This run uses the IHP SG13G2 PDK with a modified .lib file. The gates' delay, capacitance and power values were changed, so the results differ from those of the original IHP SG13G2. The other PDK files (.lef, .gds, wire RC) are unchanged.

<file path="src/rtl/dcache_ctrl.sv">
// dcache_ctrl: blocking data-cache miss controller (write-back, burst refill); DCACHE_CTRL_STATS_EN adds hit/miss counters.
module dcache_ctrl #(
  parameter int ADDR_WIDTH = 64,
  parameter int SET_WIDTH  = 512,
  parameter int DATA_WIDTH = 64
) (
  input  logic                  i_clk,
  input  logic                  i_arstn,
  input  logic                  i_req_valid,
  input  logic                  i_req_we,
  input  logic [ADDR_WIDTH-1:0] i_addr,
  input  logic                  i_hit,
  input  logic                  i_dirty,
  input  logic [ADDR_WIDTH-1:0] i_addr_wb,
  input  logic [SET_WIDTH-1:0]  i_data_block,
  output logic                  o_write_en,
  output logic                  o_block_we,
  output logic                  o_mem_access,
  output logic [SET_WIDTH-1:0]  o_data_block,
  output logic                  o_done,
  output logic [ADDR_WIDTH-1:0] o_mem_addr,
  output logic                  o_mem_arvalid,
  input  logic                  i_mem_arready,
  input  logic                  i_mem_rvalid,
  input  logic [DATA_WIDTH-1:0] i_mem_rdata,
  output logic                  o_mem_wvalid,
  output logic [DATA_WIDTH-1:0] o_mem_wdata,
  input  logic                  i_mem_wready,
  output logic [31:0]           o_hit_count,
  output logic [31:0]           o_miss_count
);
  localparam int BEATS = SET_WIDTH / DATA_WIDTH;
  localparam int BW = $clog2(BEATS);
  localparam logic [ADDR_WIDTH-1:0] OFF_MASK = ADDR_WIDTH'(SET_WIDTH / 8 - 1);
  localparam logic [2:0] IDLE = 3'd0, WB = 3'd1, REFILL_REQ = 3'd2, REFILL = 3'd3, ALLOC = 3'd4;

  logic [2:0] state, state_nx;
  logic [BW-1:0] beat;
  logic last, hit_now, miss_start, beat_adv;

  assign last       = beat == BW'(BEATS - 1);
  assign hit_now    = state == IDLE && i_req_valid && i_hit;
  assign miss_start = state == IDLE && i_req_valid && !i_hit;
  assign beat_adv   = (state == WB && i_mem_wready) || (state == REFILL && i_mem_rvalid);

  assign o_mem_access  = hit_now;
  assign o_done        = hit_now;
  assign o_write_en    = hit_now && i_req_we;
  assign o_block_we    = state == ALLOC;
  assign o_mem_arvalid = state == REFILL_REQ;
  assign o_mem_wvalid  = state == WB;
  assign o_mem_wdata   = i_data_block[beat*DATA_WIDTH +: DATA_WIDTH];
  assign o_mem_addr    = state == WB ? i_addr_wb : i_addr & ~OFF_MASK;

  always_comb begin
    state_nx = miss_start                             ? (i_dirty ? WB : REFILL_REQ) :
               (state == WB && i_mem_wready && last)  ? REFILL_REQ :
               (state == REFILL_REQ && i_mem_arready) ? REFILL :
               (state == REFILL && i_mem_rvalid && last) ? ALLOC :
               state == ALLOC                         ? IDLE : state;
  end

  // beat wraps to 0 after the last write beat, so refill starts from beat 0
  always_ff @(posedge i_clk or negedge i_arstn) begin
    if (!i_arstn) begin
      state        <= IDLE;
      beat         <= '0;
      o_data_block <= '0;
    end else begin
      state <= state_nx;
      if (beat_adv) beat <= beat + 1'b1;
      if (state == REFILL && i_mem_rvalid) o_data_block[beat*DATA_WIDTH +: DATA_WIDTH] <= i_mem_rdata;
    end
  end

`ifdef DCACHE_CTRL_STATS_EN
  logic [31:0] hit_q, miss_q;
  logic miss_pend;
  // miss_pend marks a request that already missed so its final hit is not counted
  always_ff @(posedge i_clk or negedge i_arstn) begin
    if (!i_arstn) begin
      hit_q     <= '0;
      miss_q    <= '0;
      miss_pend <= 1'b0;
    end else begin
      if (o_done && !miss_pend) hit_q <= hit_q + 1'b1;
      if (miss_start) miss_q <= miss_q + 1'b1;
      miss_pend <= miss_start ? 1'b1 : (state == IDLE && (o_done || !i_req_valid)) ? 1'b0 : miss_pend;
    end
  end
  assign o_hit_count  = hit_q;
  assign o_miss_count = miss_q;
`else
  assign o_hit_count  = '0;
  assign o_miss_count = '0;
`endif
endmodule

</file>
<file path="config.mk">
export PLATFORM = ihp-sg13g2
export DESIGN_NAME = dcache_ctrl
export DESIGN_NICKNAME = d
export VERILOG_FILES = /design/src/rtl/dcache_ctrl.sv
export SDC_FILE = /design/constraint.sdc
export NUM_CORES = 1
export LEC_CHECK = 0
export BUFFER_PORTS_ARGS = -buffer_cell sg13g2_buf_2
export CAP_MARGIN = 20
export CORE_AREA = 18 18 470 473
export DETAILED_ROUTE_END_ITERATION = 10
export DIE_AREA = 0 0 488 491
export GPL_ROUTABILITY_DRIVEN = 1
export GPL_TIMING_DRIVEN = 0
export HOLD_SLACK_MARGIN = 0.12
export LIB_FILES = /design/modified/sg13g2_stdcell_typ_1p20V_25C.lib
export PLACE_DENSITY = 0.51
export SLEW_MARGIN = 5
export SYNTH_ARGS = -nofsm -noshare
export SYNTH_HDL_FRONTEND = slang
export SYNTH_SLANG_ARGS = --single-unit
export TNS_END_PERCENT = 5
</file>
<file path="constraint.sdc">
create_clock -name i_clk -period 1.42 [get_ports i_clk]
set_clock_uncertainty 0.05 [all_clocks]
set_input_delay 0.071 -clock i_clk [delete_from_list [all_inputs] [get_ports i_clk]]
set_output_delay 0.071 -clock i_clk [all_outputs]
set_load 0.01 [all_outputs]
</file>
<file path="ihp-sg13g2_excerpts/config.mk">
# Some lines of ihp-sg13g2/config.mk
# A value set with ?= is a default, which the design's own settings replace.
export DONT_USE_CELLS += \
sg13g2_lgcp_1 \
sg13g2_sighold \
sg13g2_slgcp_1 \
sg13g2_dfrbp_2
export MIN_ROUTING_LAYER    ?= Metal2
export MAX_ROUTING_LAYER    ?= Metal5
</file>
<file path="ihp-sg13g2_excerpts/tech.lef">
# Some lines of ihp-sg13g2/lef/sg13g2_tech.lef
LAYER Metal2
  TYPE ROUTING ;
  DIRECTION VERTICAL ;
  PITCH 0.48 ;
  WIDTH 0.20 ;
END Metal2
LAYER Metal3
  TYPE ROUTING ;
  DIRECTION HORIZONTAL ;
  PITCH 0.42 ;
  WIDTH 0.20 ;
END Metal3
LAYER Metal4
  TYPE ROUTING ;
  DIRECTION VERTICAL ;
  PITCH 0.48 ;
  WIDTH 0.20 ;
END Metal4
LAYER Metal5
  TYPE ROUTING ;
  DIRECTION HORIZONTAL ;
  PITCH 0.42 ;
  WIDTH 0.20 ;
END Metal5
# Some lines of ihp-sg13g2/lef/sg13g2_stdcell.lef
SITE CoreSite
  CLASS CORE ;
  SIZE 0.48 BY 3.78 ;
END CoreSite
</file>
<file path="ihp-sg13g2_excerpts/setRC.tcl">
# Some lines of ihp-sg13g2/setRC.tcl
# kohm/um and pF/um, for estimates until the routed wires are extracted.
set_layer_rc -layer Metal2 -resistance 2.53519E-03 -capacitance 1.69121E-04
set_layer_rc -layer Metal3 -resistance 1.54329E-03 -capacitance 1.82832E-04
set_layer_rc -layer Metal4 -resistance 6.31424E-04 -capacitance 1.66454E-04
set_layer_rc -layer Metal5 -resistance 6.84051E-04 -capacitance 8.57431E-05
set_wire_rc -signal -resistance 2.07259E-03 -capacitance 1.73072E-04
set_wire_rc -clock -resistance 2.48603E-03 -capacitance 1.44812E-04
</file>
<file path="ihp-sg13g2_excerpts/modified/cells.lib">
/* Modified .lib (not the original IHP SG13G2 values) */
/* Excerpt of the modified library that the flow read. It holds, for a selection of cell families,
   the type with the most total area after synthesis (run 1). It also covers part of the worst setup
   path after layout (run 1). Some of that path's arcs have their delay table, with only the index
   points near the path's slews and loads. Where several tables fit an arc's edges, the slowest sets
   its delay; tables that set no delay on this path are left out. Further tables are examples, with
   their first few index points only. Other cells, attributes and tables are omitted. */
/* /design/modified/sg13g2_stdcell_typ_1p20V_25C.lib (modified) */
library (sg13g2_stdcell_typ_1p20V_25C) {
  delay_model : table_lookup;
  capacitive_load_unit (1,pf);
  leakage_power_unit : "1pW";
  time_unit : "1ns";
  voltage_unit : "1V";
  nom_voltage : 1.2;
  power_lut_template (POWER_7x7ds1) {
    variable_1 : input_transition_time;
    variable_2 : total_output_net_capacitance;
  }
  lu_table_template (TIMING_DELAY_7x7ds1) {
    variable_1 : input_net_transition;
    variable_2 : total_output_net_capacitance;
  }
  power_lut_template (passive_POWER_7x1ds1) {
    variable_1 : input_transition_time;
  }
  cell (sg13g2_a22oi_1) {
    area : 10.8486;
    cell_leakage_power : 179.136;
    pin (Y) {
      direction : "output";
      function : "!((A1*A2)+(B1*B2))";
      timing () {
        related_pin : "A1";
        timing_sense : negative_unate;
        timing_type : combinational;
        cell_rise (TIMING_DELAY_7x7ds1) {
          index_1 ("0.0186, 0.0966");
          index_2 ("0.001, 0.0234, 0.039");
          values ( \
            "0.045964, 0.157717, 0.23438", \
            "0.0697238, 0.186028, 0.263007" \
          );
        }
      }
    }
    pin (A1) {
      direction : "input";
      capacitance : 0.00263807;
      rise_capacitance : 0.00261848;
      fall_capacitance : 0.00265765;
    }
    pin (A2) {
      direction : "input";
      capacitance : 0.00263134;
      rise_capacitance : 0.002675;
      fall_capacitance : 0.00258768;
    }
    pin (B1) {
      direction : "input";
      capacitance : 0.00258219;
      rise_capacitance : 0.00269879;
      fall_capacitance : 0.0024656;
    }
    pin (B2) {
      direction : "input";
      capacitance : 0.00256308;
      rise_capacitance : 0.00261697;
      fall_capacitance : 0.0025092;
    }
  }
  cell (sg13g2_and2_1) {
    area : 9.072;
    cell_leakage_power : 101.831;
    pin (X) {
      direction : "output";
      function : "(A*B)";
      timing () {
        related_pin : "A";
        timing_sense : positive_unate;
        timing_type : combinational;
        cell_rise (TIMING_DELAY_7x7ds1) {
          index_1 ("0.0186, 0.0966");
          index_2 ("0.001, 0.0234, 0.039");
          values ( \
            "0.0623196, 0.126977, 0.168058", \
            "0.092578, 0.15815, 0.19916" \
          );
        }
      }
    }
    pin (A) {
      direction : "input";
      capacitance : 0.00259341;
      rise_capacitance : 0.00259526;
      fall_capacitance : 0.00259155;
    }
    pin (B) {
      direction : "input";
      capacitance : 0.00258684;
      rise_capacitance : 0.00264129;
      fall_capacitance : 0.00253239;
    }
  }
  cell (sg13g2_buf_16) {
    area : 45.36;
    cell_leakage_power : 1759.45;
    pin (X) {
      direction : "output";
      function : "A";
      timing () {
        related_pin : "A";
        timing_sense : positive_unate;
        timing_type : combinational;
        cell_rise (TIMING_DELAY_7x7ds1) {
          index_1 ("0.0186, 0.0966");
          index_2 ("0.001, 0.3744");
          values ( \
            "0.0582084, 0.13514", \
            "0.0973544, 0.175527" \
          );
        }
      }
      internal_power () {
        related_pin : "A";
        rise_power (POWER_7x7ds1) {
          index_1 ("0.0186, 0.0966, 0.174");
          index_2 ("0.001, 0.3744");
          values ( \
            "0.0761774, 0.0847728", \
            "0.0749795, 0.0809455", \
            "0.0761998, 0.079638" \
          );
        }
      }
    }
    pin (A) {
      direction : "input";
      capacitance : 0.0196074;
      rise_capacitance : 0.0199362;
      fall_capacitance : 0.0192786;
    }
  }
  cell (sg13g2_buf_2) {
    area : 9.072;
    pin (X) {
      direction : "output";
      function : "A";
      timing () {
        related_pin : "A";
        timing_sense : positive_unate;
        timing_type : combinational;
        cell_fall (TIMING_DELAY_7x7ds1) {
          index_1 ("0.0186, 0.0966");
          index_2 ("0.001, 0.0468");
          values ( \
            "0.0634896, 0.127471", \
            "0.101222, 0.166555" \
          );
        }
      }
    }
    pin (A) {
      direction : "input";
      capacitance : 0.00301215;
      rise_capacitance : 0.00306245;
      fall_capacitance : 0.00296185;
    }
  }
  cell (sg13g2_buf_4) {
    area : 14.5152;
    pin (X) {
      direction : "output";
      function : "A";
      timing () {
        related_pin : "A";
        timing_sense : positive_unate;
        timing_type : combinational;
        cell_rise (TIMING_DELAY_7x7ds1) {
          index_1 ("0.0186, 0.0966");
          index_2 ("0.001, 0.0936");
          values ( \
            "0.0736972, 0.152331", \
            "0.117064, 0.196928" \
          );
        }
      }
    }
    pin (A) {
      direction : "input";
      capacitance : 0.00425747;
      rise_capacitance : 0.00443808;
      fall_capacitance : 0.00407688;
    }
  }
  cell (sg13g2_buf_8) {
    area : 23.5872;
    pin (X) {
      direction : "output";
      function : "A";
      timing () {
        related_pin : "A";
        timing_sense : positive_unate;
        timing_type : combinational;
        cell_rise (TIMING_DELAY_7x7ds1) {
          index_1 ("0.0186, 0.0966");
          index_2 ("0.001, 0.1872, 0.312");
          values ( \
            "0.0581052, 0.133859, 0.179481", \
            "0.0974256, 0.174403, 0.21987" \
          );
        }
      }
    }
    pin (A) {
      direction : "input";
      capacitance : 0.00985065;
      rise_capacitance : 0.0100152;
      fall_capacitance : 0.00968613;
    }
  }
  cell (sg13g2_dfrbpq_1) {
    area : 48.9888;
    cell_leakage_power : 658.566;
    pin (Q) {
      direction : "output";
      function : "IQ";
    }
    pin (CLK) {
      direction : "input";
      capacitance : 0.00240962;
      rise_capacitance : 0.00258333;
      fall_capacitance : 0.00220696;
      internal_power () {
        rise_power (passive_POWER_7x1ds1) {
          index_1 ("0.0186, 0.0966, 0.174");
          values ( \
            "0.0101631, 0.00980766, 0.00983195" \
          );
        }
      }
    }
    pin (D) {
      direction : "input";
      capacitance : 0.00123507;
      rise_capacitance : 0.00122629;
      fall_capacitance : 0.00124386;
    }
    pin (RESET_B) {
      direction : "input";
      capacitance : 0.00442539;
      rise_capacitance : 0.00443403;
      fall_capacitance : 0.00441819;
    }
    ff (IQ,IQN) {
      clear : "RESET_B'";
      clocked_on : "CLK";
      next_state : "D";
    }
  }
  cell (sg13g2_dfrbpq_2) {
    area : 50.8032;
    pin (Q) {
      direction : "output";
      function : "IQ";
      timing () {
        related_pin : "CLK";
        timing_sense : non_unate;
        timing_type : rising_edge;
        cell_rise (TIMING_DELAY_7x7ds1) {
          index_1 ("0.0186, 0.0966, 0.174");
          index_2 ("0.001, 0.0468");
          values ( \
            "0.112211, 0.160294", \
            "0.137369, 0.185446", \
            "0.154579, 0.202646" \
          );
        }
      }
    }
    pin (CLK) {
      direction : "input";
      capacitance : 0.00241778;
      rise_capacitance : 0.00259179;
      fall_capacitance : 0.00221477;
    }
    pin (D) {
      direction : "input";
      capacitance : 0.00123825;
      rise_capacitance : 0.0012296;
      fall_capacitance : 0.00124692;
    }
    pin (RESET_B) {
      direction : "input";
      capacitance : 0.00446373;
      rise_capacitance : 0.00447274;
      fall_capacitance : 0.00445622;
    }
    ff (IQ,IQN) {
      clear : "RESET_B'";
      clocked_on : "CLK";
      next_state : "D";
    }
  }
  cell (sg13g2_inv_1) {
    area : 5.4432;
    cell_leakage_power : 62.3732;
    pin (Y) {
      direction : "output";
      function : "!(A)";
      timing () {
        related_pin : "A";
        timing_sense : negative_unate;
        timing_type : combinational;
        cell_rise (TIMING_DELAY_7x7ds1) {
          index_1 ("0.0186, 0.0966, 0.174");
          index_2 ("0.001, 0.0234");
          values ( \
            "0.0170687, 0.0704644", \
            "0.0330617, 0.105725", \
            "0.0410512, 0.133655" \
          );
        }
      }
    }
    pin (A) {
      direction : "input";
      capacitance : 0.00301082;
      rise_capacitance : 0.00306516;
      fall_capacitance : 0.0029565;
    }
  }
  cell (sg13g2_mux2_1) {
    area : 18.144;
    cell_leakage_power : 268.51;
    pin (X) {
      direction : "output";
      function : "(!S*A0)+(S*A1)";
      internal_power () {
        related_pin : "S";
        rise_power (POWER_7x7ds1) {
          index_1 ("0.0186, 0.0966, 0.174");
          index_2 ("0.001, 0.0234, 0.039");
          values ( \
            "0.00571837, 0.00595814, 0.00597547", \
            "0.00566082, 0.00588844, 0.00592523", \
            "0.00564116, 0.00582418, 0.00586299" \
          );
        }
      }
    }
    pin (A0) {
      direction : "input";
      capacitance : 0.00283616;
      rise_capacitance : 0.00287947;
      fall_capacitance : 0.00279284;
    }
    pin (A1) {
      direction : "input";
      capacitance : 0.0029423;
      rise_capacitance : 0.00298544;
      fall_capacitance : 0.00289917;
    }
    pin (S) {
      direction : "input";
      capacitance : 0.00515132;
      rise_capacitance : 0.00519852;
      fall_capacitance : 0.00510411;
    }
  }
  cell (sg13g2_mux2_2) {
    area : 19.9584;
    pin (X) {
      direction : "output";
      function : "(!S*A0)+(S*A1)";
      timing () {
        related_pin : "A0";
        timing_sense : positive_unate;
        timing_type : combinational;
        cell_fall (TIMING_DELAY_7x7ds1) {
          index_1 ("0.0966, 0.174, 0.3294");
          index_2 ("0.001, 0.0468");
          values ( \
            "0.118968, 0.188885", \
            "0.140802, 0.212385", \
            "0.174818, 0.250135" \
          );
        }
      }
    }
    pin (A0) {
      direction : "input";
      capacitance : 0.00282752;
      rise_capacitance : 0.00286778;
      fall_capacitance : 0.00278725;
    }
    pin (A1) {
      direction : "input";
      capacitance : 0.00293278;
      rise_capacitance : 0.00297318;
      fall_capacitance : 0.00289237;
    }
    pin (S) {
      direction : "input";
      capacitance : 0.00514302;
      rise_capacitance : 0.00519037;
      fall_capacitance : 0.00509567;
    }
  }
  cell (sg13g2_mux4_1) {
    area : 38.1024;
    pin (X) {
      direction : "output";
      function : "(A0*(!S0*!S1))+(A1*(S0*!S1))+(A2*(!S0*S1))+(A3*(S0*S1))";
      timing () {
        related_pin : "S0";
        timing_sense : negative_unate;
        timing_type : combinational;
        when : "(A2 * !A3 * S1)";
        cell_fall (TIMING_DELAY_7x7ds1) {
          index_1 ("0.0186, 0.0966");
          index_2 ("0.0234, 0.039, 0.0648");
          values ( \
            "0.217865, 0.249644, 0.297234", \
            "0.249032, 0.280896, 0.328672" \
          );
        }
      }
    }
    pin (A0) {
      direction : "input";
      capacitance : 0.00283805;
      rise_capacitance : 0.0028824;
      fall_capacitance : 0.0027937;
    }
    pin (A1) {
      direction : "input";
      capacitance : 0.00281493;
      rise_capacitance : 0.00285656;
      fall_capacitance : 0.00277332;
    }
    pin (A2) {
      direction : "input";
      capacitance : 0.00283667;
      rise_capacitance : 0.00287926;
      fall_capacitance : 0.00279409;
    }
    pin (A3) {
      direction : "input";
      capacitance : 0.00289967;
      rise_capacitance : 0.00294106;
      fall_capacitance : 0.00285826;
    }
    pin (S0) {
      direction : "input";
      capacitance : 0.00841376;
      rise_capacitance : 0.0100273;
      fall_capacitance : 0.00680024;
    }
    pin (S1) {
      direction : "input";
      capacitance : 0.00511841;
      rise_capacitance : 0.00517477;
      fall_capacitance : 0.00506206;
    }
  }
  cell (sg13g2_nand2_1) {
    area : 7.2576;
    cell_leakage_power : 93.4324;
    pin (Y) {
      direction : "output";
      function : "!(A*B)";
      timing () {
        related_pin : "A";
        timing_sense : negative_unate;
        timing_type : combinational;
        cell_rise (TIMING_DELAY_7x7ds1) {
          index_1 ("0.0186, 0.0966");
          index_2 ("0.001, 0.0234");
          values ( \
            "0.0222636, 0.0851231", \
            "0.0428315, 0.126923" \
          );
        }
      }
    }
    pin (A) {
      direction : "input";
      capacitance : 0.00271277;
      rise_capacitance : 0.00275198;
      fall_capacitance : 0.00267357;
    }
    pin (B) {
      direction : "input";
      capacitance : 0.00279943;
      rise_capacitance : 0.00291027;
      fall_capacitance : 0.00268859;
    }
  }
  cell (sg13g2_nor4_2) {
    area : 21.7728;
    cell_leakage_power : 287.33;
    pin (Y) {
      direction : "output";
      function : "!(A+B+C+D)";
      timing () {
        related_pin : "A";
        timing_sense : negative_unate;
        timing_type : combinational;
        cell_rise (TIMING_DELAY_7x7ds1) {
          index_1 ("0.0186, 0.0966");
          index_2 ("0.001, 0.0468");
          values ( \
            "0.0889632, 0.308891", \
            "0.109328, 0.329696" \
          );
        }
      }
    }
    pin (A) {
      direction : "input";
      capacitance : 0.006162;
      rise_capacitance : 0.00609081;
      fall_capacitance : 0.00623318;
    }
    pin (B) {
      direction : "input";
      capacitance : 0.00611736;
      rise_capacitance : 0.0060988;
      fall_capacitance : 0.00613592;
    }
    pin (C) {
      direction : "input";
      capacitance : 0.0060691;
      rise_capacitance : 0.00609916;
      fall_capacitance : 0.00603905;
    }
    pin (D) {
      direction : "input";
      capacitance : 0.00592135;
      rise_capacitance : 0.00611899;
      fall_capacitance : 0.00572371;
    }
  }
  cell (sg13g2_o21ai_1) {
    area : 9.072;
    cell_leakage_power : 145.636;
    pin (Y) {
      direction : "output";
      function : "!((A1+A2)*B1)";
      timing () {
        related_pin : "A1";
        timing_sense : negative_unate;
        timing_type : combinational;
        cell_rise (TIMING_DELAY_7x7ds1) {
          index_1 ("0.0186, 0.0966, 0.174");
          index_2 ("0.001, 0.0234, 0.039");
          values ( \
            "0.0848887, 0.284006, 0.42035", \
            "0.121092, 0.325161, 0.461863", \
            "0.144633, 0.360382, 0.497585" \
          );
        }
      }
    }
    pin (A1) {
      direction : "input";
      capacitance : 0.00377614;
      rise_capacitance : 0.00387988;
      fall_capacitance : 0.00367239;
    }
    pin (A2) {
      direction : "input";
      capacitance : 0.00374147;
      rise_capacitance : 0.00395084;
      fall_capacitance : 0.0035321;
    }
    pin (B1) {
      direction : "input";
      capacitance : 0.00359479;
      rise_capacitance : 0.00369557;
      fall_capacitance : 0.003494;
    }
  }
  cell (sg13g2_tielo) {
    area : 7.2576;
    cell_leakage_power : 81.5657;
    pin (L_LO) {
      direction : "output";
      function : "0";
    }
  }
  cell (sg13g2_xnor2_1) {
    area : 14.5152;
    cell_leakage_power : 218.139;
    pin (Y) {
      direction : "output";
      function : "!(A^B)";
      timing () {
        related_pin : "A";
        timing_sense : non_unate;
        timing_type : combinational;
        cell_rise (TIMING_DELAY_7x7ds1) {
          index_1 ("0.0186, 0.0966");
          index_2 ("0.001, 0.0234, 0.039");
          values ( \
            "0.0397092, 0.136083, 0.201733", \
            "0.0598146, 0.159566, 0.225482" \
          );
        }
      }
    }
    pin (A) {
      direction : "input";
      capacitance : 0.00590288;
      rise_capacitance : 0.00593773;
      fall_capacitance : 0.00586803;
    }
    pin (B) {
      direction : "input";
      capacitance : 0.00534273;
      rise_capacitance : 0.00536509;
      fall_capacitance : 0.00532036;
    }
  }
}
</file>
The following results are with the modified .lib, not the original.
Word-level counts from Yosys, hierarchy flattened
Index checks and enable logic that the tools add are counted.
Widths: inputs -> output; s select.

storage, ports and cells
  flip-flop bits (word level) = 518
  bits in latches = 0
  bits in writable memories = 0
  memory bits (read-only) = 0
  input bits = 713
  output and inout bits = 710
  word-level logic and storage cells = 34
  memories kept = 0

operators by class
  $add $sub $neg = 2
  multiply operators = 0
  divide/modulo/power cells = 0
  $lt $le $gt $ge = 0
  eq/ne operators = 5
  shifts and indexed selects = 3
  multiplexer cells = 8
  bitwise operators = 0
  reduce and logical (&&, ||, !) cells = 13

operator list
  operator                   number
  $bwmux 512                 1
  $shift 64x34->512 const A  1
  $shiftx 512x10->64         1
  $shiftx 64x34->512         1
  $mux 64                    1
  $neg 9->34                 1
  $mux 3                     5
  $logic_and 1x1->1          9
  $eq 3x2->1 const B         2
  $eq 3x3->1 const B         2
  $reduce_bool 5->1          1
  $add 3x1->3 const B        1
  $eq 3x1->1 const B         1
  $logic_not 3->1            1
  $mux 2                     1
  $logic_not 1->1            1
  $logic_or 1x1->1           1

Longest topological paths before layout
Gate-level depths: netlist (run 1).

  depth in word-level cells = 7
  mapped depth = 8
  depth with buffers taken out = 4

Worst setup path before layout (run 1)
No wires, ideal clock.

  kind = reg2reg
  from = register state[0]
  to = register o_data_block[260]
  library setup time = 0.080 ns
  arrival time = 0.961 ns
  required time = 1.290 ns
  setup slack = 0.329 ns
  stages on the path, launching flop included = 9
  path buffers = 4
  period minus slack after synthesis = 1.091 ns
  path through = dfrbpq_1 buf_8 nor2b_2 nand3_1 buf_4 nor4_2 buf_8 buf_16 mux2_1

on the way
  longest elaborated chain between the ends = 2

ends and longest elaborated chain
  what                             RTL line  source
  from (decl)                      37        logic [2:0] state, state_nx;
  from (signal assigned)           70        state <= state_nx;
  $eq 3x2->1                       72        if (state == REFILL && i_mem_rvalid) o_data_block[beat*DATA_WIDTH +: DATA_WIDTH] <= i_mem_rdata;
  $logic_and 1x1->1                72
  to (signal, indexed assignment)  72
  to (decl)                        19        output logic [SET_WIDTH-1:0] o_data_block,

No other way between the ends.
A chain may end at the register's enable or synchronous reset.

Final worst setup path (run 1)
  from = register beat[1]
  to = output o_mem_wdata[12]

on the way
  longest elaborated chain between the ends = 1

ends and longest elaborated chain
  what                    RTL line  source
  from (decl)             38        logic [BW-1:0] beat;
  from (signal assigned)  71        if (beat_adv) beat <= beat + 1'b1;
  $shiftx 512x10->64      52        assign o_mem_wdata = i_data_block[beat*DATA_WIDTH +: DATA_WIDTH];
  to (decl)               27        output logic [DATA_WIDTH-1:0] o_mem_wdata,

No other way between the ends.

The excerpt's cells in the synthesized netlist (run 1)
instances and area
  cell                           number  area of all instances (µm²)
  dfrbpq_1                       518     25376.2
  mux2_1                         635     11521.4
  mux4_1                         128     4877.1
  buf_16                         24      1088.6
  buf_8                          30      707.6
  buf_4                          19      275.8
  buf_2                          20      181.4
  and2_1                         10      90.7
  nor4_2                         4       87.1
  xnor2_1                        3       43.5
  o21ai_1                        4       36.3
  inv_1                          6       32.7
  nand2_1                        4       29.0
  a22oi_1                        2       21.7
  tielo                          1       7.3
  types not in the excerpt (12)  160     1212.0
  all cells                      1568    45588.5

Cell delays on the worst setup path of the routed design (run 1)
With extracted wires. A load is pins plus wire; the timer also models wire resistance, so a delay can differ from the table's value at that load.

start of the path
  kind = reg2out
  clock arrival at the launching flip-flop = 0.3726 ns

arc by arc
  cell      timing arc  transitions   wire delay to the input (ns)  slew at the input (ns)  fanout  load (pF)  cell delay (ns)  arrival at the output (ns)
  dfrbpq_2  CLK to Q    rise to rise  0.0000                        0.0261                  2       0.0146     0.1289           0.5015
  buf_8     A to X      rise to rise  0.0001                        0.0287                  2       0.0249     0.0729           0.5745
  buf_16    A to X      rise to rise  0.0003                        0.0268                  6       0.0794     0.0770           0.6518
  buf_4     A to X      rise to rise  0.0044                        0.0347                  3       0.0502     0.1240           0.7801
  buf_16    A to X      rise to rise  0.0008                        0.0675                  7       0.0898     0.1006           0.8815
  mux4_1    S0 to X     rise to fall  0.0020                        0.0383                  1       0.0327     0.2440           1.1276
  mux2_2    A0 to X     fall to fall  0.0014                        0.0992                  1       0.0418     0.1804           1.3094
  buf_2     A to X      fall to fall  0.0025                        0.0802                  1       0.0155     0.1137           1.4256

at the end point
  arrival time = 1.4258 ns
  required time = 1.2990 ns
  setup slack = -0.1268 ns

The following results are with the modified .lib, not the original.
==> impl_results.md, run 1 <==
- Drt via density: 6.41
- Sink Count: 518
- Unrepaired setup endpoints after global routing: yes
- Run status: complete, but fails checks
- Starting Density: 22.3%
- Port bufs: 1288
- PD cells: 505 nW/um2
- Relative slew slack: 84.6%
- Yosys warnings: 1
- Final Total Pwr: 35.5 mW
- Bufs on Longest Clock Path: 3
- Metal4 WL: 18300 um
- Final setup fails: 124
- Share of layout cells above drive strength 1: 50.8%
- CP Launch Type: flip-flop
- TNS Setup: -5240 ps
- Ys flop type: dfrbpq_1
- Largest net degree at the start of global routing: 17
- # DRC: 0
- Nets: 4025
- GRT overflow: 0
- Die W: 488 um
- Total die area: 240000 um2
- Worst path cell trace: buf_8, buf_16, buf_4, buf_16, mux4_1, mux2_2, buf_2
- Worst Path Buf+Inv: 5
- Routed wl Metal3: 99000 um
- Routed WL per cell: 69.6 um
- Die Span Y: 491 um
- GPL Wtd Cong: 0.835
- Worst-path fanout max: 7
- CTS tree: done
- Top cells by area, synth: dfrbpq_1, mux2_1, mux4_1
- Max-fanout violation count: 1
- First-pass GRT wire length: 287000 um
- Synth area leader: dfrbpq_1
- Max Slew Vio Count: 0
- DR iter-0 viols: 1843
- CTS clk-pin slew, worst paths: 30 ps
- Antenna-violating nets left: 0
- Failing checks: max-fanout violations, negative setup slack
- Post-synth design cell area: 45600 um2
- Final Core Density: 34.4%
- Detailed-route wire length: 233000 um
- Tot GR Track Use: 12.0%
- Number of max-cap violations: 0
- Placement Rows: 120
- Vias in the first global route: 22180
- Syn_area_per_cell: 29.1 um2
- Worst Slack Setup Final: -127 ps
- Synth-to-Final Area Change: 54.4%
- Setup crit end kind: primary output
- Slowest cell on crit path: mux4_1
- Leak: 12700 nW
- Metal2 WL: 115000 um
- CTS root buf: buf_16
- Vias post-DR: 21430
- I/O pin count: 1423
- Distinct cells, synth: 27
- Final hold vios: 0
- Clock Latency Late Sink: 400 ps
- Peak supply drop: 14.9 mV
- Sequential-to-total area share from yosys stat: 55.7%
- Req. time, crit path: 1300 ps
- WP data arrival: 1430 ps
- CP dominant cell by count: buf_16
- Tcrit/Tclk final: 109%
- Minimum clock period: 1550 ps
- Crit path largest cell delay: 240 ps
- HPWL Detailed: 202000 um
- Core area: 205000 um2
- Peak Freq: 646 MHz
- Gate count after technology mapping: 1568
- Antenna violations before repair: 18
- Flops & latches, synth: 518
- CTS buffer count: 82
- Worst slew pin tran: 386 ps
- CP top delay family: buffers and inverters
- H-Tree Depth: 4
- HP Class: reg2reg
- TAP cells: 0
- Critical path class: reg2out
- Synth top area share: 55.7%
- Initial DRT Pass Iterations: 5
-- where the power goes --
group	internal, mW	switching, mW
Clock	10.3	4.88
Combinational	1.05	1.12
Sequential	18.2	0.000866
Total	29.5	6.00
-- cells by family after synthesis --
logic type	synth area share, %
other cells	0.0159
flops	55.7
compound gates	0.127
mux	36.0
xor+xnor	0.0955
simple gates	0.804
buf+inv	7.32
-- metal layers --
layer	global-route usage [%]	share of wire, %
Metal3	18.4	43
Metal2	27.6	49
Metal5	0.0353	0.20
Metal4	2.91	7.9
-- layout make-up --
type / count / area, um2
buffer: 232 / 4030
clock buffer: 98 / 4410
antenna: 15 / 81.6
timing repair buffer: 1603 / 19000
multi-input combinational: 805 / 17000
sequential: 518 / 25400
inverter: 6 / 39.9
tie: 64 / 464
fill: 12686 / 135000
-- state kept, by name, summed over array words and instances, names as in the netlist --
signal        flops
state             3
o_data_block    512
beat              3
-- cells in the mapped netlist, types with 2 or more instances --
| cell | instances |
|---|---|
| dfrbpq_1 | 518 |
| buf_8 | 30 |
| nand2_1 | 4 |
| buf_1 | 145 |
| buf_16 | 24 |
| and2_1 | 10 |
| nand4_1 | 2 |
| mux4_1 | 128 |
| nor2_1 | 2 |
| xnor2_1 | 3 |
| o21ai_1 | 4 |
| nand2b_1 | 2 |
| mux2_1 | 635 |
| nor4_2 | 4 |
| buf_4 | 19 |
| a22oi_1 | 2 |
| buf_2 | 20 |
| nand3_1 | 2 |
| inv_1 | 6 |
-- worst register-to-register path: stages (launching register included) --
cell and delay (ps):
dfrbpq_2 140, nor2b_2 100, and3_2 180, nand4_1 140
buf_4 170, buf_8 160, buf_8 120, buf_2 150
mux2_1 130
-- through the flow --
step	area (um2)	hold slack [ps]	std cells	worst slack (ps)
after floorplan	46000	86.0	1631	329
after global placement	57700	164	2919	-5050
after detailed placement	59100	165	3108	-1020
after CTS	67900	136	3289	-316
after global routing	70400	123	3338	-343
final	70400	168	3341	-127
-- layout by cell type (no fill, tap or decap), types with 7 or more instances in the layout --
master and n:
buf_2 1212, mux2_1 576, dfrbpq_1 514, buf_1 239, buf_16 199, buf_8 155
mux4_1 128, dlygate4sd3_1 83, tielo 64, mux2_2 59, buf_4 45, antennanp 15
and2_2 7
-- worst paths after layout --
| path | startpoint | end | slack (ps) | cells past startpoint |
|---|---|---|---|---|
| worst min register to register | o_data_block[485] | o_data_block[485] | 170 | 1 |
| worst min-delay path | o_data_block[485] | o_data_block[485] | 170 | 1 |
| max in group asynchronous | i_arstn | o_data_block[89] | 200 | 5 |
| min in group asynchronous | i_arstn | o_data_block[502] | 390 | 4 |
| worst max-delay path | beat[1] | o_mem_wdata[12] | -130 | 7 |
| worst max register to register | state[0] | o_data_block[158] | -40 | 8 |
-- what timing repair did --
| item | CTS | global route |
|---|---|---|
| gates resized for setup | 462 | 187 |
| endpoints found under the setup margin | 613 | 608 |
| hold endpoints to repair | 521 | 34 |
| hold buffers | 72 | 11 |
| pin swaps | 7 | 3 |
| cloned | 0 | 0 |
| setup buffers | 13 | 30 |
Power figures use the tool's default switching activity.
==> run 2, diff against run 1 <==
RECOVER_POWER = 50   (was default)
The following results are with the modified .lib, not the original.
==> impl_results.md, run 2 (synthesis results as in run 1) <==
- Run status: complete, but fails checks
- Failing checks: max-fanout violations, negative setup slack
- Metal2 usage: 27.6% (unchanged)
- H-Tree Depth: 4 (unchanged)
- Die W: 488 um (unchanged)
- I/O pin count: 1423 (unchanged)
- Sink Count: 518 (unchanged)
- GRT overflow: 0 (unchanged)
- Req. time, crit path: 1300 ps (about the same)
- Final Core Density: 34.1% (-0.27 points)
- Share of layout cells above drive strength 1: 41.7% (-9.1 points)
- CTS clk-pin slew, worst paths: 30 ps (about the same)
- Final setup fails: 127 (+2.4%)
- Busiest grt layer: Metal2
- Placement Rows: 120 (unchanged)
- Peak Freq: 643 MHz (-0.57%)
- Clock Latency Late Sink: 400 ps (about the same)
- Max-fanout violation count: 1 (unchanged)
- Antenna-violating nets left: 0 (unchanged)
- DR iter-0 viols: 1755 (-4.8%)
- PD cells: 509 nW/um2 (+0.81%)
- CTS buffer count: 82 (unchanged)
- Tot GR Track Use: 12.0% (unchanged)
- Largest net degree at the start of global routing: 17 (unchanged)
- Vias post-DR: 21515 (+0.40%)
- WP data arrival: 1430 ps (about the same)
- First-pass GRT wire length: 287000 um (unchanged)
- Minimum clock period: 1560 ps (+8.92 ps)
- Placed insts: 3108 (unchanged)
- Worst Slack Setup Final: -136 ps (-8.92 ps)
- Total die area: 240000 um2 (unchanged)
- Starting Density: 22.3% (unchanged)
- Core area: 205000 um2 (unchanged)
- Relative slew slack: 85.2% (+0.61 points)
- Final hold vios: 0 (unchanged)
- Worst-path fanout max: 7 (unchanged)
- Drt via density: 6.44 (+0.40%)
- Hold Worst Slack: 167 ps (-0.881 ps)
- Peak supply drop: 14.9 mV (about the same)
- Leak: 12700 nW (about the same)
- Tcrit/Tclk final: 110% (+0.63 points)
- CTS root buf: buf_16
- Initial DRT Pass Iterations: 5 (unchanged)
- Die Span Y: 491 um (unchanged)
- CTS tree: done
- Setup crit end kind: primary output
- Max Slew Vio Count: 0 (unchanged)
- Reg with most FFs: o_data_block
- GRT Metal3 Usage: 18.4% (unchanged)
- Synth-to-Final Area Change: 53.2%
- Unrepaired setup endpoints after global routing: yes
- Number of max-cap violations: 0 (unchanged)
- Most common cell after layout, fill and taps aside: buf_2
- Routed WL per cell: 69.5 um (-0.21%)
- # DRC: 0 (unchanged)
- Largest register FFs: 512 (unchanged)
- GRT Metal4 Usage: 2.91% (unchanged)
- HPWL Detailed: 202000 um (unchanged)
- Bufs on Longest Clock Path: 3 (unchanged)
- Critical path class: reg2out
- Antenna violations before repair: 18 (unchanged)
- Port bufs: 1288 (unchanged)
- HP Class: reg2reg
- Final std cells w/o fill: 3341 (unchanged)
- Worst slew pin tran: 371 ps (-15.2 ps)
- Vias in the first global route: 22180 (unchanged)
- CP Launch Type: flip-flop
- Detailed-route wire length: 232000 um (-0.21%)
- Largest registers: o_data_block (512), beat (3), state (3)
- Most frequent cells in the layout: buf_2, mux2_1, buf_1
- Placement Cell Area: 59100 um2 (unchanged)
- Nets: 4025 (unchanged)
- GPL Wtd Cong: 0.835 (unchanged)
- TAP cells: 0 (unchanged)
- Final instance area: 69800 um2 (-0.79%)
- R2R setup slack: -20 ps (+20 ps)
- Final Total Pwr: 35.6 mW (about the same)
-- run 2: worst max-delay path: stages, from the launching register on --
cell and delay (ps):
dfrbpq_2 130, buf_8 70, buf_16 80, buf_4 120, buf_16 100, mux4_1 240
mux2_2 190, buf_2 110
-- run 2: what timing repair did --
| action | 4_1_cts | 5_1_grt |
|---|---|---|
| resized for setup | 462 | 187 |
| pin swaps | 7 | 3 |
| setup buffers | 13 | 30 |
| hold buffers | 72 | 11 |
| endpoints found under the hold margin | 521 | 34 |
| setup endpoints to repair | 613 | 608 |
-- run 2: metrics by stage --
stage	setup slack (ps)	TNS, ps
2_1_floorplan	329	0
3_3_place_gp	-5050	-2408100
3_5_place_dp	-1020	-444650
4_1_cts	-316	-33250
5_1_grt	-343	-83930
6_report	-136	-5350
-- run 2: power breakdown --
| group | internal [mW] | switching, mW | total (mW) |
|---|---|---|---|
| logic | 1.05 | 1.12 | 2.17 |
| registers | 18.2 | 0.000868 | 18.2 |
| clock network | 10.3 | 4.89 | 15.2 |
| total | 29.5 | 6.01 | 35.6 |
-- run 2: per-layer routing --
metal / wire (um) / part of all wire, %
Metal3: 99100 / 43
Metal2: 115000 / 49
Metal5: 335 / 0.14
Metal4: 18100 / 7.8
-- run 2: final timing paths --
kind / from / end / cells after the start
max in group asynchronous: i_arstn / o_data_block[158] / 6
min in group asynchronous: i_arstn / o_data_block[502] / 4
worst max register to register: state[0] / o_data_block[158] / 8
worst max-delay path: beat[1] / o_mem_wdata[12] / 7
worst min-delay path: o_data_block[322] / o_data_block[322] / 1
worst min register to register: o_data_block[322] / o_data_block[322] / 1
-- run 2: layout make-up --
cell class | count | area (um2)
inverter | 6 | 39.9
sequential | 518 | 25400
multi-input combinational | 805 | 17000
timing repair buffer | 1603 | 18400
fill | 12774 | 135000
buffer | 232 | 4020
clock buffer | 98 | 4410
tie | 64 | 464
antenna | 15 | 81.6
==> run 3, diff against run 2 <==
ABC_CLOCK_PERIOD_IN_PS = 1420   (was default)
CORE_AREA = 18 18 472 475   (was 18 18 470 473)
DIE_AREA = 0 0 490 493   (was 0 0 488 491)
GPL_TIMING_DRIVEN = default   (was 0)
The following results are with the modified .lib, not the original.
==> impl_results.md, run 3 (synthesis results as in run 1) <==
- Hold Crit Depth: 1 (unchanged)
- CP dominant cell by count: buf_1
- Final instance area: 65500 um2 (-6.2%)
- Req. time, crit path: 1620 ps (+320 ps)
- Max-fanout violation count: 1 (unchanged)
- Critical path startpoint: i_arstn
- CTS buffer count: 82 (unchanged)
- CTS clk-pin slew, worst paths: 30 ps (about the same)
- Clock Latency Late Sink: 370 ps (-30 ps)
- Hold Worst Slack: 167 ps (-0.710 ps)
- Final Core Density: 31.8% (-2.3 points)
- TNS Setup: -1460 ps (+3880 ps)
- Placement Rows: 120 (unchanged)
- Tot GR Track Use: 11.1% (-0.83 points)
- GPL Wtd Cong: 0.800 (-4.1%)
- Port bufs: 1352 (+5.0%)
- Slowest cell on crit path: dlygate4sd3_1
- P_int: 29.5 mW (-0.19%)
- Final Total Pwr: 35.4 mW (-0.36%)
- Worst slew pin tran: 309 ps (-61.6 ps)
- Number of max-cap violations: 0 (unchanged)
- Sink Count: 518 (unchanged)
- Routed WL per cell: 67.1 um (-3.4%)
- Switching part of the total: 16.8% (-0.14 points)
- Relative slew slack: 87.7% (+2.5 points)
- Worst Reg-to-Reg Cells: 7 (-1)
- Power share of the sequential group: 51.3% (+0.2 points)
- Run status: complete, but fails checks
- H-Tree Depth: 4 (unchanged)
- Final std cells w/o fill: 3230 (-3.3%)
- Vias post-DR: 20239 (-5.9%)
- Largest registers: o_data_block (512), beat (3), state (3)
- Initial DRT Pass Iterations: 5 (unchanged)
- Worst-path fanout max: 8 (+1)
- Comb pwr share: 5.9% (-0.2 points)
- CTS tree: done
- Worst path cell trace: dlygate4sd3_1, buf_1, buf_1, buf_1, buf_1, buf_1
- Clk pwr share: 42.8% (about the same)
- Total die area: 242000 um2 (+0.82%)
- Final hold vios: 0 (unchanged)
- HPWL Detailed: 189000 um (-6.3%)
- Reg with most FFs: o_data_block
- Core area: 206000 um2 (+0.43%)
- TAP cells: 0 (unchanged)
- Most frequent cells in the layout: buf_2, buf_1, mux2_1
- PD cells: 541 nW/um2 (+6.3%)
- Share of layout cells above drive strength 1: 36.3% (-5.4 points)
- Hold path startpoint: o_data_block[277]
- Antenna violations before repair: 9 (-9)
- Synth-to-Final Area Change: 43.6%
- Tcrit/Tclk final: 103% (-6.5 points)
- Die Span Y: 493 um (+0.41%)
- Crit path largest cell delay: 370 ps (+130 ps)
- Minimum clock period: 1460 ps (-91.7 ps)
- Peak supply drop: 6.86 mV (-54%)
- Psw: 5.94 mW (-1.2%)
- DR iter-0 viols: 1383 (-21%)
- Unrepaired setup endpoints after global routing: yes
- Largest register FFs: 512 (unchanged)
- WP data arrival: 1660 ps (+230 ps)
- Nets: 3926 (-2.5%)
- CP Launch Type: primary input
- Drt via density: 6.27 (-2.7%)
- Worst Slack Setup Final: -44.0 ps (+91.7 ps)
- Setup crit end kind: asynchronous set/reset pin
- Critical path class: in2async
- I/O pin count: 1423 (unchanged)
- Peak Freq: 683 MHz (+6.3%)
- Detailed-route wire length: 217000 um (-6.7%)
- Most common cell after layout, fill and taps aside: buf_2
- Starting Density: 22.2% (-0.094 points)
- Largest net degree at the start of global routing: 17 (unchanged)
- Final setup fails: 79 (-38%)
- HP Class: reg2reg
- # DRC: 0 (unchanged)
- Bufs on Longest Clock Path: 3 (unchanged)
- Failing checks: max-fanout violations, negative setup slack
- CTS root buf: buf_16
- Placed insts: 3045 (-2.0%)
- Vias in the first global route: 21619 (-2.5%)
- Reg2reg start: beat[1]
- Placement Cell Area: 58600 um2 (-0.87%)
- Die W: 490 um (+0.41%)
- GRT overflow: 0 (unchanged)
- Max Slew Vio Count: 0 (unchanged)
- Leak: 13000 nW (+2.1%)
- Placement Setup Slack: -55.1 ps (+965 ps)
- First-pass GRT wire length: 271000 um (-5.5%)
- Antenna-violating nets left: 0 (unchanged)
-- run 3: final timing paths --
| path | to | slack, ps |
|---|---|---|
| setup / recovery | o_data_block[327] | -40 |
| hold / removal | o_data_block[277] | 170 |
| setup reg to reg | o_data_block[182] | -10 |
| hold reg to reg | o_data_block[277] | 170 |
| max in group i_clk | o_mem_wdata[6] | -40 |
| min in group asynchronous | o_data_block[99] | 590 |
-- run 3: power groups by stage --
stage / Sequential (mW) / Clock [mW] / Combinational (mW)
floorplan: 18.3 / 0 / 0.396
global placement: 18.3 / 0 / 1.85
detailed placement: 18.3 / 0 / 1.86
CTS: 18.2 / 15.2 / 2.07
global route: 18.2 / 15.8 / 2.23
finish: 18.2 / 15.2 / 2.10
-- run 3: final cells by class --
class	count	area [um2]
antenna	3	16.3
clock buffer	98	4410
fill	13187	140000
inverter	6	38.1
multi-input combinational	805	17000
sequential	518	25400
tie	64	464
timing repair buffer	1736	18200
-- run 3: worst max-delay path: cells and delay by family --
kind	cells	cell delay, ps
buffers and inverters	6	1590
-- run 3: timing repair --
action,in CTS,in global routing
pin swaps,5,1
endpoints found under the hold margin,527,0
gates resized for setup,224,77
hold buffers,71,0
setup buffers,5,8
endpoints found under the setup margin,175,235
-- run 3: metal layers --
metal | routed length (um) | vias to the layer above | GRT usage [%]
Metal1 | - | 9496 | -
Metal2 | 110000 | 10128 | 26.2
Metal3 | 92500 | 581 | 17.2
Metal4 | 13100 | 34 | 2.11
Metal5 | 933 | - | 0.153
